===== src/rtl/alu_sequencer_pkg.sv =====
// Shared definitions for the ALU instruction sequencer: state encoding,
// opcode values, instruction-class tags and IR field positions.
package alu_sequencer_pkg;

    typedef enum logic [2:0] {
        ST_IDLE = 3'd0,
        ST_T0   = 3'd1,
        ST_T1   = 3'd2,
        ST_T2   = 3'd3,
        ST_T3   = 3'd4,
        ST_T4   = 3'd5,
        ST_T5   = 3'd6,
        ST_T6   = 3'd7
    } state_e;

    typedef enum logic [1:0] {
        CLS_REG    = 2'd0,
        CLS_IMM    = 2'd1,
        CLS_MULDIV = 2'd2,
        CLS_UNARY  = 2'd3
    } op_class_e;

    localparam logic [4:0] OP_ADD  = 5'b00011;
    localparam logic [4:0] OP_SUB  = 5'b00100;
    localparam logic [4:0] OP_AND  = 5'b00101;
    localparam logic [4:0] OP_OR   = 5'b00110;
    localparam logic [4:0] OP_ROR  = 5'b00111;
    localparam logic [4:0] OP_ROL  = 5'b01000;
    localparam logic [4:0] OP_SHR  = 5'b01001;
    localparam logic [4:0] OP_SHRA = 5'b01010;
    localparam logic [4:0] OP_SHL  = 5'b01011;
    localparam logic [4:0] OP_ADDI = 5'b01100;
    localparam logic [4:0] OP_ANDI = 5'b01101;
    localparam logic [4:0] OP_ORI  = 5'b01110;
    localparam logic [4:0] OP_DIV  = 5'b01111;
    localparam logic [4:0] OP_MUL  = 5'b10000;
    localparam logic [4:0] OP_NEG  = 5'b10001;
    localparam logic [4:0] OP_NOT  = 5'b10010;

    localparam int IR_OP_MSB = 31;
    localparam int IR_OP_LSB = 27;
    localparam int IR_RA_MSB = 26;
    localparam int IR_RA_LSB = 23;
    localparam int IR_RB_MSB = 22;
    localparam int IR_RB_LSB = 19;
    localparam int IR_RC_MSB = 18;
    localparam int IR_RC_LSB = 15;
    localparam int IR_C_MSB  = 18;

endpackage


===== src/rtl/alu_sequencer_ir_decode.sv =====
// Combinational IR decode: field extraction, register one-hots,
// instruction class, legality and sign-extended immediate.
module alu_sequencer_ir_decode
    import alu_sequencer_pkg::*;
#(
    parameter int NUM_REGS = 16
) (
    input  logic [31:0]         ir_in,
    output logic [4:0]          op,
    output op_class_e           op_class,
    output logic                legal,
    output logic [NUM_REGS-1:0] ra_oh,
    output logic [NUM_REGS-1:0] rb_oh,
    output logic [NUM_REGS-1:0] rc_oh,
    output logic [31:0]         c_sext
);

    logic [3:0] ra;
    logic [3:0] rb;
    logic [3:0] rc;
    logic       op_known;
    logic       ra_ok;
    logic       rb_ok;
    logic       rc_ok;

    always_comb begin
        op       = ir_in[IR_OP_MSB:IR_OP_LSB];
        ra       = ir_in[IR_RA_MSB:IR_RA_LSB];
        rb       = ir_in[IR_RB_MSB:IR_RB_LSB];
        rc       = ir_in[IR_RC_MSB:IR_RC_LSB];
        op_known = 1'b1;
        op_class = CLS_REG;

        case (op)
            OP_ADD, OP_SUB, OP_AND, OP_OR, OP_ROR,
            OP_ROL, OP_SHR, OP_SHRA, OP_SHL: op_class = CLS_REG;
            OP_ADDI, OP_ANDI, OP_ORI:        op_class = CLS_IMM;
            OP_MUL, OP_DIV:                  op_class = CLS_MULDIV;
            OP_NEG, OP_NOT:                  op_class = CLS_UNARY;
            default:                         op_known = 1'b0;
        endcase

        // rc is only a register operand for three-register ops
        ra_ok = 32'(ra) < 32'(NUM_REGS);
        rb_ok = 32'(rb) < 32'(NUM_REGS);
        rc_ok = 32'(rc) < 32'(NUM_REGS);
        legal = op_known && ra_ok && rb_ok && (rc_ok || (op_class != CLS_REG));
    end

    always_comb begin
        ra_oh = '0;
        rb_oh = '0;
        rc_oh = '0;
        for (int i = 0; i < NUM_REGS; i++) begin
            ra_oh[i] = (ra == 4'(i));
            rb_oh[i] = (rb == 4'(i));
            rc_oh[i] = (rc == 4'(i));
        end
    end

    assign c_sext = {{13{ir_in[IR_C_MSB]}}, ir_in[IR_C_MSB:0]};

endmodule


===== src/rtl/alu_sequencer.sv =====
// Control sequencer for a register/ALU datapath: fetches over a ready-gated
// memory read, decodes IR and drives one-hot datapath control per step.
//
// state | meaning
// IDLE  | parked, waiting for run
// T0    | PC to MAR, PC increment
// T1    | memory read into MDR, wait for mem_ready
// T2    | MDR to IR
// T3    | first operand to Y (or unary op to Z); illegal exit
// T4    | second operand / immediate through ALU into Z
// T5    | Z low to destination register or LO
// T6    | Z high to HI (mul/div only)
module alu_sequencer
    import alu_sequencer_pkg::*;
#(
    parameter int NUM_REGS = 16,
    parameter int CNT_W    = 16
) (
    input  logic                clk,
    input  logic                clr,
    input  logic                run,
    input  logic                mem_ready,
    input  logic [31:0]         ir_in,
    output logic                pc_out,
    output logic                pc_increment,
    output logic                mar_enable,
    output logic                read,
    output logic                mdr_enable,
    output logic                mdr_out,
    output logic                ir_enable,
    output logic                y_enable,
    output logic                z_enable,
    output logic                zlo_out,
    output logic                zhi_out,
    output logic                pc_enable,
    output logic                lo_enable,
    output logic                hi_enable,
    output logic                c_out,
    output logic                illegal,
    output logic                instr_done,
    output logic [NUM_REGS-1:0] reg_out,
    output logic [NUM_REGS-1:0] reg_enable,
    output logic [4:0]          op_code,
    output logic [31:0]         c_sext,
    output logic [CNT_W-1:0]    instr_count
);

    state_e               state_q;
    state_e               state_d;
    logic [CNT_W-1:0]     count_q;
    logic [CNT_W-1:0]     count_d;

    logic [4:0]           dec_op;
    op_class_e            dec_class;
    logic                 dec_legal;
    logic [NUM_REGS-1:0]  ra_oh;
    logic [NUM_REGS-1:0]  rb_oh;
    logic [NUM_REGS-1:0]  rc_oh;
    logic [31:0]          dec_c_sext;

    alu_sequencer_ir_decode #(
        .NUM_REGS (NUM_REGS)
    ) u_ir_decode (
        .ir_in    (ir_in),
        .op       (dec_op),
        .op_class (dec_class),
        .legal    (dec_legal),
        .ra_oh    (ra_oh),
        .rb_oh    (rb_oh),
        .rc_oh    (rc_oh),
        .c_sext   (dec_c_sext)
    );

    // Held at zero while clr is low so every output clears with the reset
    assign c_sext      = clr ? dec_c_sext : 32'd0;
    assign instr_count = count_q;

    always_ff @(posedge clk or negedge clr) begin
        if (!clr) begin
            state_q <= ST_IDLE;
            count_q <= '0;
        end else begin
            state_q <= state_d;
            count_q <= count_d;
        end
    end

    always_comb begin
        state_d      = state_q;
        pc_out       = 1'b0;
        pc_increment = 1'b0;
        mar_enable   = 1'b0;
        read         = 1'b0;
        mdr_enable   = 1'b0;
        mdr_out      = 1'b0;
        ir_enable    = 1'b0;
        y_enable     = 1'b0;
        z_enable     = 1'b0;
        zlo_out      = 1'b0;
        zhi_out      = 1'b0;
        pc_enable    = 1'b0;
        lo_enable    = 1'b0;
        hi_enable    = 1'b0;
        c_out        = 1'b0;
        illegal      = 1'b0;
        instr_done   = 1'b0;
        reg_out      = '0;
        reg_enable   = '0;
        op_code      = 5'd0;

        case (state_q)
            ST_IDLE: begin
                if (run) state_d = ST_T0;
            end
            ST_T0: begin
                pc_out       = 1'b1;
                mar_enable   = 1'b1;
                pc_increment = 1'b1;
                state_d      = ST_T1;
            end
            ST_T1: begin
                read       = 1'b1;
                mdr_enable = 1'b1;
                pc_enable  = 1'b1;
                if (mem_ready) state_d = ST_T2;
            end
            ST_T2: begin
                mdr_out   = 1'b1;
                ir_enable = 1'b1;
                state_d   = ST_T3;
            end
            ST_T3: begin
                if (!dec_legal) begin
                    illegal    = 1'b1;
                    instr_done = 1'b1;
                    state_d    = run ? ST_T0 : ST_IDLE;
                end else if (dec_class == CLS_UNARY) begin
                    reg_out  = rb_oh;
                    op_code  = dec_op;
                    z_enable = 1'b1;
                    state_d  = ST_T5;
                end else begin
                    reg_out  = (dec_class == CLS_MULDIV) ? ra_oh : rb_oh;
                    y_enable = 1'b1;
                    state_d  = ST_T4;
                end
            end
            ST_T4: begin
                op_code  = dec_op;
                z_enable = 1'b1;
                case (dec_class)
                    CLS_REG:    reg_out = rc_oh;
                    CLS_IMM:    c_out   = 1'b1;
                    CLS_MULDIV: reg_out = rb_oh;
                    default:    reg_out = '0;
                endcase
                state_d = ST_T5;
            end
            ST_T5: begin
                zlo_out = 1'b1;
                if (dec_class == CLS_MULDIV) begin
                    lo_enable = 1'b1;
                    state_d   = ST_T6;
                end else begin
                    reg_enable = ra_oh;
                    instr_done = 1'b1;
                    state_d    = run ? ST_T0 : ST_IDLE;
                end
            end
            ST_T6: begin
                zhi_out    = 1'b1;
                hi_enable  = 1'b1;
                instr_done = 1'b1;
                state_d    = run ? ST_T0 : ST_IDLE;
            end
            default: state_d = ST_IDLE;
        endcase

        count_d = count_q;
        if (instr_done && !illegal) count_d = count_q + CNT_W'(1);
    end

endmodule


===== config.mk =====
export PLATFORM = asap7
export DESIGN_NAME = alu_sequencer
export DESIGN_NICKNAME = d
export VERILOG_FILES = /design/src/rtl/alu_sequencer_pkg.sv /design/src/rtl/alu_sequencer_ir_decode.sv /design/src/rtl/alu_sequencer.sv
export SDC_FILE = /design/constraint.sdc
export NUM_CORES = 1
export LEC_CHECK = 0
export BUFFER_PORTS_ARGS = -buffer_cell BUFx4_ASAP7_75t_R
export CORE_MARGIN = 1
export CORE_UTILIZATION = 51
export CORNER = BC
export CTS_CLUSTER_DIAMETER = 15
export DETAILED_ROUTE_END_ITERATION = 10
export GPL_ROUTABILITY_DRIVEN = 0
export HOLD_SLACK_MARGIN = 15.0
export PLACE_DENSITY_LB_ADDON = 0.08
export SYNTH_ARGS = -nofsm -noshare
export SYNTH_HDL_FRONTEND = slang
export SYNTH_HIERARCHICAL = 1
export SYNTH_MINIMUM_KEEP_SIZE = 0
export SYNTH_SLANG_ARGS = --single-unit

===== constraint.sdc =====
# times in ps, capacitances in fF
create_clock -name clk -period 292 [get_ports clk]
set_input_delay 58.4 -clock clk [delete_from_list [all_inputs] [get_ports clk]]
set_output_delay 58.4 -clock clk [all_outputs]
set_load 1 [all_outputs]

==> qor.csv, run 1 <==
metric,value,unit
# nets final,554,
Clk Tree Root Cell,BUFx2,
layout cell share with drive strength beyond 1,0.632,
max-slew violations,0,
CTS tree,done,
die area,124,um2
library cells used by synthesis,33,
status,"finished, final reports clean",
CTS max path bufs,2,
Rows,33,
routed len/inst,1.76,um
fin crit period,288,ps
critical path class,in2out,
number of diodes,0,
switch share,0.367,
final setup fails,0,
mean number of vias per cell,6.42,
GR Layer Usage M3,0.195,
arrival time worst endpoint,229,ps
Post-Syn Area,42.6,um2
Layout Cells excl Fill,583,
worst skew pair latency,34,ps
Synth-to-Final Area Change,33.0,%
Total Power,0.000603,W
port buffer count,137,
Starting Density,0.527,
"commonest non-fill, non-tap cell in the layout",BUFx4,
Fin Hold WS,35.5,ps
post-route DRC violation count,0,
WL final,1020,um
vias in the first global route,3465,
antenna-violating nets left,0,
DRT Pass-1 Iters,4,
H-tree Lvls,1,
maxcap violations,0,
gr busiest metal,M2,
M3 wire len,488,um
PD cells,10600,mW/mm2
Max-slew headroom,0.752,
sequential share of the synthesized area,0.169,
post-DP HPWL,821,um
wire length on M2,359,um
maximum fanout along the worst path,8,
synthesized flop and latch total,19,
synth warn,33,
largest net degree at the start of global routing,52,
Placed Cells,570,
CP Data Required Time,234,ps
vias,3743,
Worst setup SP type,input port,
RSZ-0062 raised after global routing,no,
Max Fclk,3.48,GHz
post-synth top area share,0.193,
Placement Setup Slack,-2.05,ps
hold violation total from the final report,0,
TritonCTS buffer count,3,
critical path's slowest cell,AND4x1,
worst stage delay on the critical path,25,ps
Clock Power Share,0.113,
Comb power frac,0.626,
clock transition at the registers of the reported paths,24,ps
Hold Path Class,in2async,
Core Box Area,80.8,um2
routed wl M4,125,um
type of destination of the critical path,output pin,
Reg power frac,0.261,
first-pass GRT wire length,1610,um
Die Height,11.1,um
clock skew,2.38,ps
crit-path cells,BUFx4 -> INVx2 -> AO21x1 -> AND4x1 -> INVx2 -> BUFx3 -> AND3x1 -> AO21x1 -> AO32x1 -> BUFx4,
"commonest cells after routing, fill and taps aside","BUFx4 (136), AND2x2 (93), AND3x1 (38)",
fillcell total,493,
"top cells by area, synth","AND2x2 (19%), DFFASRHQNx1 (17%), BUFx2 (10%), AND3x1 (7.8%), AO21x1 (7.0%)",
io pins,138,
post-synthesis instance total,405,
Psw,0.000221,W
GR Util All Layers,0.0967,
clock sinks,19,
largest area contributor in the netlist,AND2x2,
cell-internal power,0.000382,W
GR Util M2,0.214,
grt M4 use,0.0317,
area of the multi-input gates,27.2,um2
Mean Syn Cell Area,0.105,um2
fin crit share,0.985,
initial DRC count,89,
VDD IR max,4230,uV
PnR worst setup slack,4.47,ps
grt ovf,0,
die outline width,11.1,um
leakage power,43.9,nW
flip-flop and latch area,7.20,um2
Worst-Margin Slew,79.3,ps
[stage by stage]
| stage | TNS, ps | cell area (um2) | util |
|---|---|---|---|
| 6_report | 0 | 56.7 | 0.701 |
| 5_1_grt | 0 | 56.7 | 0.701 |
| 4_1_cts | 0 | 55.4 | 0.685 |
| 3_5_place_dp | -10.3 | 54.9 | 0.679 |
| 3_3_place_gp | -6.15 | 54.9 | 0.679 |
| 2_1_floorplan | 0 | 43.4 | - |
[critical path: cells and delay by family]
family / cells / cell delay (ps)
compound gates: 3 / 49
simple gates: 2 / 39
buf+inv: 5 / 81
[sequential cells by signal, indices dropped and copies added (netlist names)]
signal / cells
instr_count: 16
state_q: 3
[power by group through the flow]
stage / sequential (W) / clock (W) / combinational (W)
2_1_floorplan: 0.000149 / 0 / 0.000259
3_3_place_gp: 0.000159 / 0 / 0.000367
3_5_place_dp: 0.000160 / 0 / 0.000371
4_1_cts: 0.000157 / 0.0000690 / 0.000372
5_1_grt: 0.000160 / 0.0000730 / 0.000394
6_report: 0.000157 / 0.0000683 / 0.000378
[cells in the mapped netlist, drive strengths merged]
library cell and instances:
DFFASRHQN 19, AO31 1, AND3 50, AOI21 1, AO32 17, XNOR2 11
AND4 6, AO21 34, INV 38, OA22 1, NOR2 10, BUF 73
AND2 106, AO33 1, OR3 9, OAI21 8, OA21 4, OR4 8
TIEHI 1, OR2 3, NAND2 4
[layout make-up]
| type | instances | area share |
|---|---|---|
| Clock buffer | 4 | 0.00798 |
| Multi-Input combinational cell | 274 | 0.481 |
| Tie cell | 19 | 0.0147 |
| Tap cell | 66 | 0.0340 |
| Inverter | 38 | 0.0363 |
| Sequential cell | 19 | 0.127 |
| Timing Repair Buffer | 163 | 0.299 |
[worst paths after layout]
kind	start	endpoint	slack (ps)	depth (start not counted)
max in group asynchronous	clr	state_q[1]	239	1
max reg2reg	instr_count[1]	instr_count[12]	81	5
min in group clk	instr_count[12]	instr_count[12]	47	2
min reg2reg	instr_count[12]	instr_count[12]	47	2
min	clr	instr_count[12]	36	1
max	ir_in[29]	reg_out[13]	4	10
[routing by layer]
layer,vias to the layer above,part of all wire
M1,1496,-
M2,1892,0.35
M3,283,0.48
M4,72,0.12
M5,0,0.051
M6,0,0
M7,-,0
[cell families (layout without fill, tap and decap cells)]
kind of cell | Yosys count | after routing | synth area share
flip-flops | 19 | 19 | 0.169
AND/OR/NAND/NOR | 196 | 196 | 0.431
AO/OA/AOI/OAI | 67 | 67 | 0.163
other | 1 | 19 | 0.00103
buffers and inverters | 111 | 205 | 0.193
XOR/XNOR | 11 | 11 | 0.0421
[what timing repair did]
action / CTS / global route
setup buffers: 0 / 5
gates cloned: 0 / 4
pin swaps: 0 / 3
setup endpoints to repair: 32 / 32
gates resized for setup: 1 / 14
hold buffers: 0 / 0
Power figures use the tool's default switching activity.
==> inputs of run 2 (changes only) <==
--- a/config.mk
+++ b/config.mk
@@ -7,13 +7,13 @@
 export LEC_CHECK = 0
 export BUFFER_PORTS_ARGS = -buffer_cell BUFx4_ASAP7_75t_R
 export CORE_MARGIN = 1
-export CORE_UTILIZATION = 51
+export CORE_UTILIZATION = 46
 export CORNER = BC
 export CTS_CLUSTER_DIAMETER = 15
 export DETAILED_ROUTE_END_ITERATION = 10
 export GPL_ROUTABILITY_DRIVEN = 0
 export HOLD_SLACK_MARGIN = 15.0
-export PLACE_DENSITY_LB_ADDON = 0.08
+export PLACE_DENSITY = 0.91
 export SYNTH_ARGS = -nofsm -noshare
 export SYNTH_HDL_FRONTEND = slang
 export SYNTH_HIERARCHICAL = 1
==> constraint.sdc (replaced) <==
# times in ps, capacitances in fF
create_clock -name clk -period 231 [get_ports clk]
set_input_delay 46.2 -clock clk [delete_from_list [all_inputs] [get_ports clk]]
set_output_delay 46.2 -clock clk [all_outputs]
set_load 1 [all_outputs]
==> qor.csv, run 2 (synthesized netlist as in run 1, its figures left out) <==
metric,value,unit
Die Height,11.6,um
maxcap violations,0,
worst r2r src,instr_count[1],
cell-internal power,0.000515,W
Hold Path Class,in2async,
clock sinks,19,
io pins,138,
leakage power,53.4,nW
Comb power frac,0.698,
layout cell share with drive strength beyond 1,0.659,
Worst setup SP type,input port,
M3 wire len,642,um
Rows,35,
routed wl M4,175,um
first-pass GRT wire length,1990,um
H-tree Lvls,1,
GR Util All Layers,0.111,
wire length on M2,410,um
Max-slew headroom,0.778,
vias,4253,
WL final,1290,um
PnR worst setup slack,-23.3,ps
die area,135,um2
Max Used Layer,M5,
Synth-to-Final Area Change,49.8,%
DRT Pass-1 Iters,4,
Layout Cells excl Fill,613,
fillcell total,417,
final setup fails,47,
"commonest non-fill, non-tap cell in the layout",BUFx4,
Placed Cells,580,
switch share,0.376,
Largest register FFs,16,
grt ovf,0,
worst skew pair latency,33,ps
die outline width,11.6,um
Reg power frac,0.230,
status,"complete, but fails checks",
post-DP HPWL,875,um
clock transition at the registers of the reported paths,23,ps
type of destination of the critical path,output pin,
hold violation total from the final report,0,
Max Fclk,3.93,GHz
vias in the first global route,3983,
RSZ-0062 raised after global routing,yes,
TritonCTS buffer count,3,
Worst-Margin Slew,71.1,ps
CTS max path bufs,2,
post-route DRC violation count,0,
fin crit period,254,ps
Core Box Area,90.3,um2
Psw,0.000311,W
FF-to-FF path depth,5,
Clock Power Share,0.072,
port buffer count,137,
number of diodes,0,
critical path class,in2out,
CTS tree,done,
antenna-violating nets left,0,
# hold bufs at CTS,0,
mean number of vias per cell,6.94,
crit path from,ir_in[31],
Starting Density,0.472,
largest net degree at the start of global routing,52,
failing checks,negative setup slack,
fin crit share,1.10,
Clk Tree Root Cell,BUFx2,
max-slew violations,0,
clock skew,2.77,ps
"commonest cells after routing, fill and taps aside","BUFx4 (92), AND2x2 (59), AND2x4 (48)",
Fin Setup TNS,-824,ps
PD cells,12900,mW/mm2
arrival time worst endpoint,208,ps
VDD IR max,7620,uV
routed len/inst,2.11,um
# nets final,580,
maximum fanout along the worst path,7,
initial DRC count,126,
CP Data Required Time,185,ps
==> run 2: cell count changes in the layout (fill, tap and decap cells not counted), sizes merged <==
cell / change
AO32: +1
AND2: +1
NAND2: +2
BUF: +22
==> run 2: repair_timing <==
action / in CTS / in global routing
setup endpoints to repair: 42 / 52
endpoints found under the hold margin: 0 / 0
setup buffers: 12 / 4
gates cloned: 13 / 0
resized for setup: 128 / 20
pin swaps: 59 / 24
==> run 2: final timing paths <==
path,endpoint,slack (ps)
setup / recovery,reg_out[3],-23
hold reg to reg,instr_count[12],47
min in group clk,state_q[0],45
hold / removal,instr_count[15],22
setup reg to reg,instr_count[12],21
max in group asynchronous,instr_count[1],192
==> run 2: cell type report <==
type,count,area (um2),area share
multi-input cells,278,30.0,0.471
repair buffers,185,21.2,0.332
flip-flops and latches,19,7.20,0.113
inverters,38,2.19,0.0343
well taps,70,2.04,0.0320
tie cells,19,0.831,0.0130
clock buffers,4,0.292,0.00457
==> run 2: power groups by stage <==
stage,clock (W),combinational (W),sequential [W]
6_report,0.0000593,0.000577,0.000190
5_1_grt,0.0000644,0.000595,0.000192
4_1_cts,0.0000606,0.000548,0.000190
3_5_place_dp,0,0.000492,0.000194
3_3_place_gp,0,0.000486,0.000192
2_1_floorplan,0,0.000333,0.000189
==> run 2: worst max-delay path, stage by stage <==
cell and delay (ps):
BUFx12f 10, INVx3 4, AND4x1 11, AO32x2 42, BUFx6f 22, AND2x4 15, AO21x1 15, AO32x1 25
BUFx4f 14
==> run 2: per-layer routing <==
metal	GRT usage	up-vias
M7	0	-
M6	0	0
M5	0.0279	0
M4	0.0322	85
M3	0.241	449
M2	0.234	2164
M1	-	1555
==> run 2: stage by stage <==
stage | area, um2 | util | setup WS (ps) | hold slack [ps] | power [W]
2_1_floorplan | 43.8 | - | 0.177 | 29.3 | 0.000522
3_3_place_gp | 55.7 | 0.617 | -36.8 | 46.0 | 0.000679
3_5_place_dp | 55.7 | 0.617 | -37.0 | 46.5 | 0.000686
4_1_cts | 62.5 | 0.692 | -20.8 | 23.4 | 0.000799
5_1_grt | 63.8 | 0.706 | -26.6 | 22.2 | 0.000852
6_report | 63.8 | 0.706 | -23.3 | 22.2 | 0.000826
==> inputs of run 3 (changes only) <==
--- a/config.mk
+++ b/config.mk
@@ -6,14 +6,17 @@
 export NUM_CORES = 1
 export LEC_CHECK = 0
 export BUFFER_PORTS_ARGS = -buffer_cell BUFx4_ASAP7_75t_R
+export CELL_PAD_IN_SITES_DETAIL_PLACEMENT = 1
+export CELL_PAD_IN_SITES_GLOBAL_PLACEMENT = 1
 export CORE_MARGIN = 1
-export CORE_UTILIZATION = 46
+export CORE_UTILIZATION = 33
 export CORNER = BC
 export CTS_CLUSTER_DIAMETER = 15
 export DETAILED_ROUTE_END_ITERATION = 10
 export GPL_ROUTABILITY_DRIVEN = 0
 export HOLD_SLACK_MARGIN = 15.0
-export PLACE_DENSITY = 0.91
+export PLACE_DENSITY = 0.9
+export SETUP_SLACK_MARGIN = 30.0
 export SYNTH_ARGS = -nofsm -noshare
 export SYNTH_HDL_FRONTEND = slang
 export SYNTH_HIERARCHICAL = 1
==> qor.csv, run 3 (synthesized netlist as in run 1, its figures left out) <==
metric,value,unit
leakage power,55.8,nW
DRT Pass-1 Iters,4,
Max Fclk,3.87,GHz
failing checks,negative setup slack,
Starting Density,0.341,
Max-slew headroom,0.767,
fin crit period,258,ps
initial DRC count,82,
fillcell total,891,
grt ovf,0,
clock sinks,19,
grt M4 use,0.0260,
maximum fanout along the worst path,8,
type of destination of the critical path,output pin,
die area,178,um2
hold violation total from the final report,0,
WL final,1460,um
die outline width,13.4,um
Clk Tree Root Cell,BUFx4,
PnR worst setup slack,-27.2,ps
clock skew,1.46,ps
worst skew pair latency,38,ps
post-layout util,0.527,
CP Data Required Time,185,ps
post-route DRC violation count,0,
number of diodes,0,
"commonest cells after routing, fill and taps aside","BUFx4 (82), AND2x2 (73), BUFx6f (63)",
GR Layer Usage M3,0.206,
Largest register FFs,16,
first-pass GRT wire length,2170,um
Worst setup SP type,input port,
GR Util M2,0.195,
port buffer count,137,
Rows,41,
mean number of vias per cell,6.54,
arrival time worst endpoint,212,ps
antenna-violating nets left,0,
fin crit share,1.12,
post-DP HPWL,996,um
maxcap violations,0,
Core Box Area,125,um2
GR Util All Layers,0.0937,
VDD IR max,9950,uV
critical path class,in2out,
Worst-Margin Slew,74.7,ps
CTS max path bufs,2,
CTS tree,done,
vias in the first global route,4055,
status,"complete, but fails checks",
final setup fails,47,
vias,4152,
routed len/inst,2.30,um
PD cells,15200,mW/mm2
"commonest non-fill, non-tap cell in the layout",BUFx4,
gr busiest metal,M3,
Synth-to-Final Area Change,54.5,%
max-slew violations,0,
clock transition at the registers of the reported paths,16,ps
H-tree Lvls,1,
layout cell share with drive strength beyond 1,0.684,
io pins,138,
RSZ-0062 raised after global routing,yes,
# nets final,590,
largest net degree at the start of global routing,52,
Fin Hold WS,19.1,ps
TritonCTS buffer count,3,
Die Height,13.4,um
Hold Path Class,in2async,
run 3: cell type report:
class,instances,area [um2],area share
repair inverters,1,0.0583,0.000886
multi-input cells,277,29.4,0.447
flip-flops and latches,19,7.20,0.109
inverters,38,2.35,0.0357
repair buffers,195,23.2,0.353
well taps,82,2.39,0.0363
clock buffers,4,0.379,0.00576
tie cells,19,0.831,0.0126
run 3: final timing paths:
| path | to | start | depth (start not counted) | slack (ps) |
|---|---|---|---|---|
| max in group asynchronous | instr_count[7] | clr | 1 | 194 |
| min in group clk | state_q[0] | mem_ready | 3 | 42 |
| worst min register to register | instr_count[12] | instr_count[12] | 2 | 48 |
| worst max register to register | instr_count[12] | state_q[2] | 9 | -2 |
| worst max-delay path | reg_out[5] | ir_in[31] | 9 | -27 |
| worst min-delay path | instr_count[14] | clr | 1 | 19 |
run 3: per-layer routing:
layer / vias up / part of all wire / wire [um]
M7: - / 0 / 0
M6: 0 / 0 / 0
M5: 0 / 0.044 / 64
M4: 72 / 0.092 / 135
M3: 296 / 0.51 / 748
M2: 2206 / 0.35 / 511
M1: 1578 / - / -
run 3: repair_timing:
action | 4_1_cts | 5_1_grt
pin swaps | 59 | 32
resized for setup | 146 | 22
gates cloned | 10 | 1
setup endpoints to repair | 62 | 69
endpoints found under the hold margin | 0 | 0
setup buffers | 15 | 12
hold buffers | 0 | 0
run 3: per-stage QoR:
step	setup slack (ps)	setup TNS [ps]	std cells	cell area [um2]	total power, W
5_1_grt	-30.0	-1049	635	65.8	0.00103
3_5_place_dp	-34.4	-1211	593	57.3	0.000699
4_1_cts	-24.0	-686	622	63.8	0.000919
3_3_place_gp	-34.5	-1207	593	57.3	0.000689
6_report	-27.2	-840	635	65.8	0.00100
2_1_floorplan	3.86	0	423	45.6	0.000537
run 3: report_power, final:
part	total (W)	internal (W)	leakage [nW]	switching (W)
sequential	0.000193	0.000156	2.26	0.0000372
combinational	0.000733	0.000440	53.3	0.000293
clock	0.0000738	0.0000367	0.272	0.0000370
total	0.00100	0.000632	55.8	0.000367
run 3: critical path, cell delays in order:
cell	delay, ps
BUFx12f	10
INVx5	4
AND4x1	24
AO32x2	35
NAND2x2	14
BUFx6f	18
AO21x1	16
AO32x1	25
BUFx4f	15
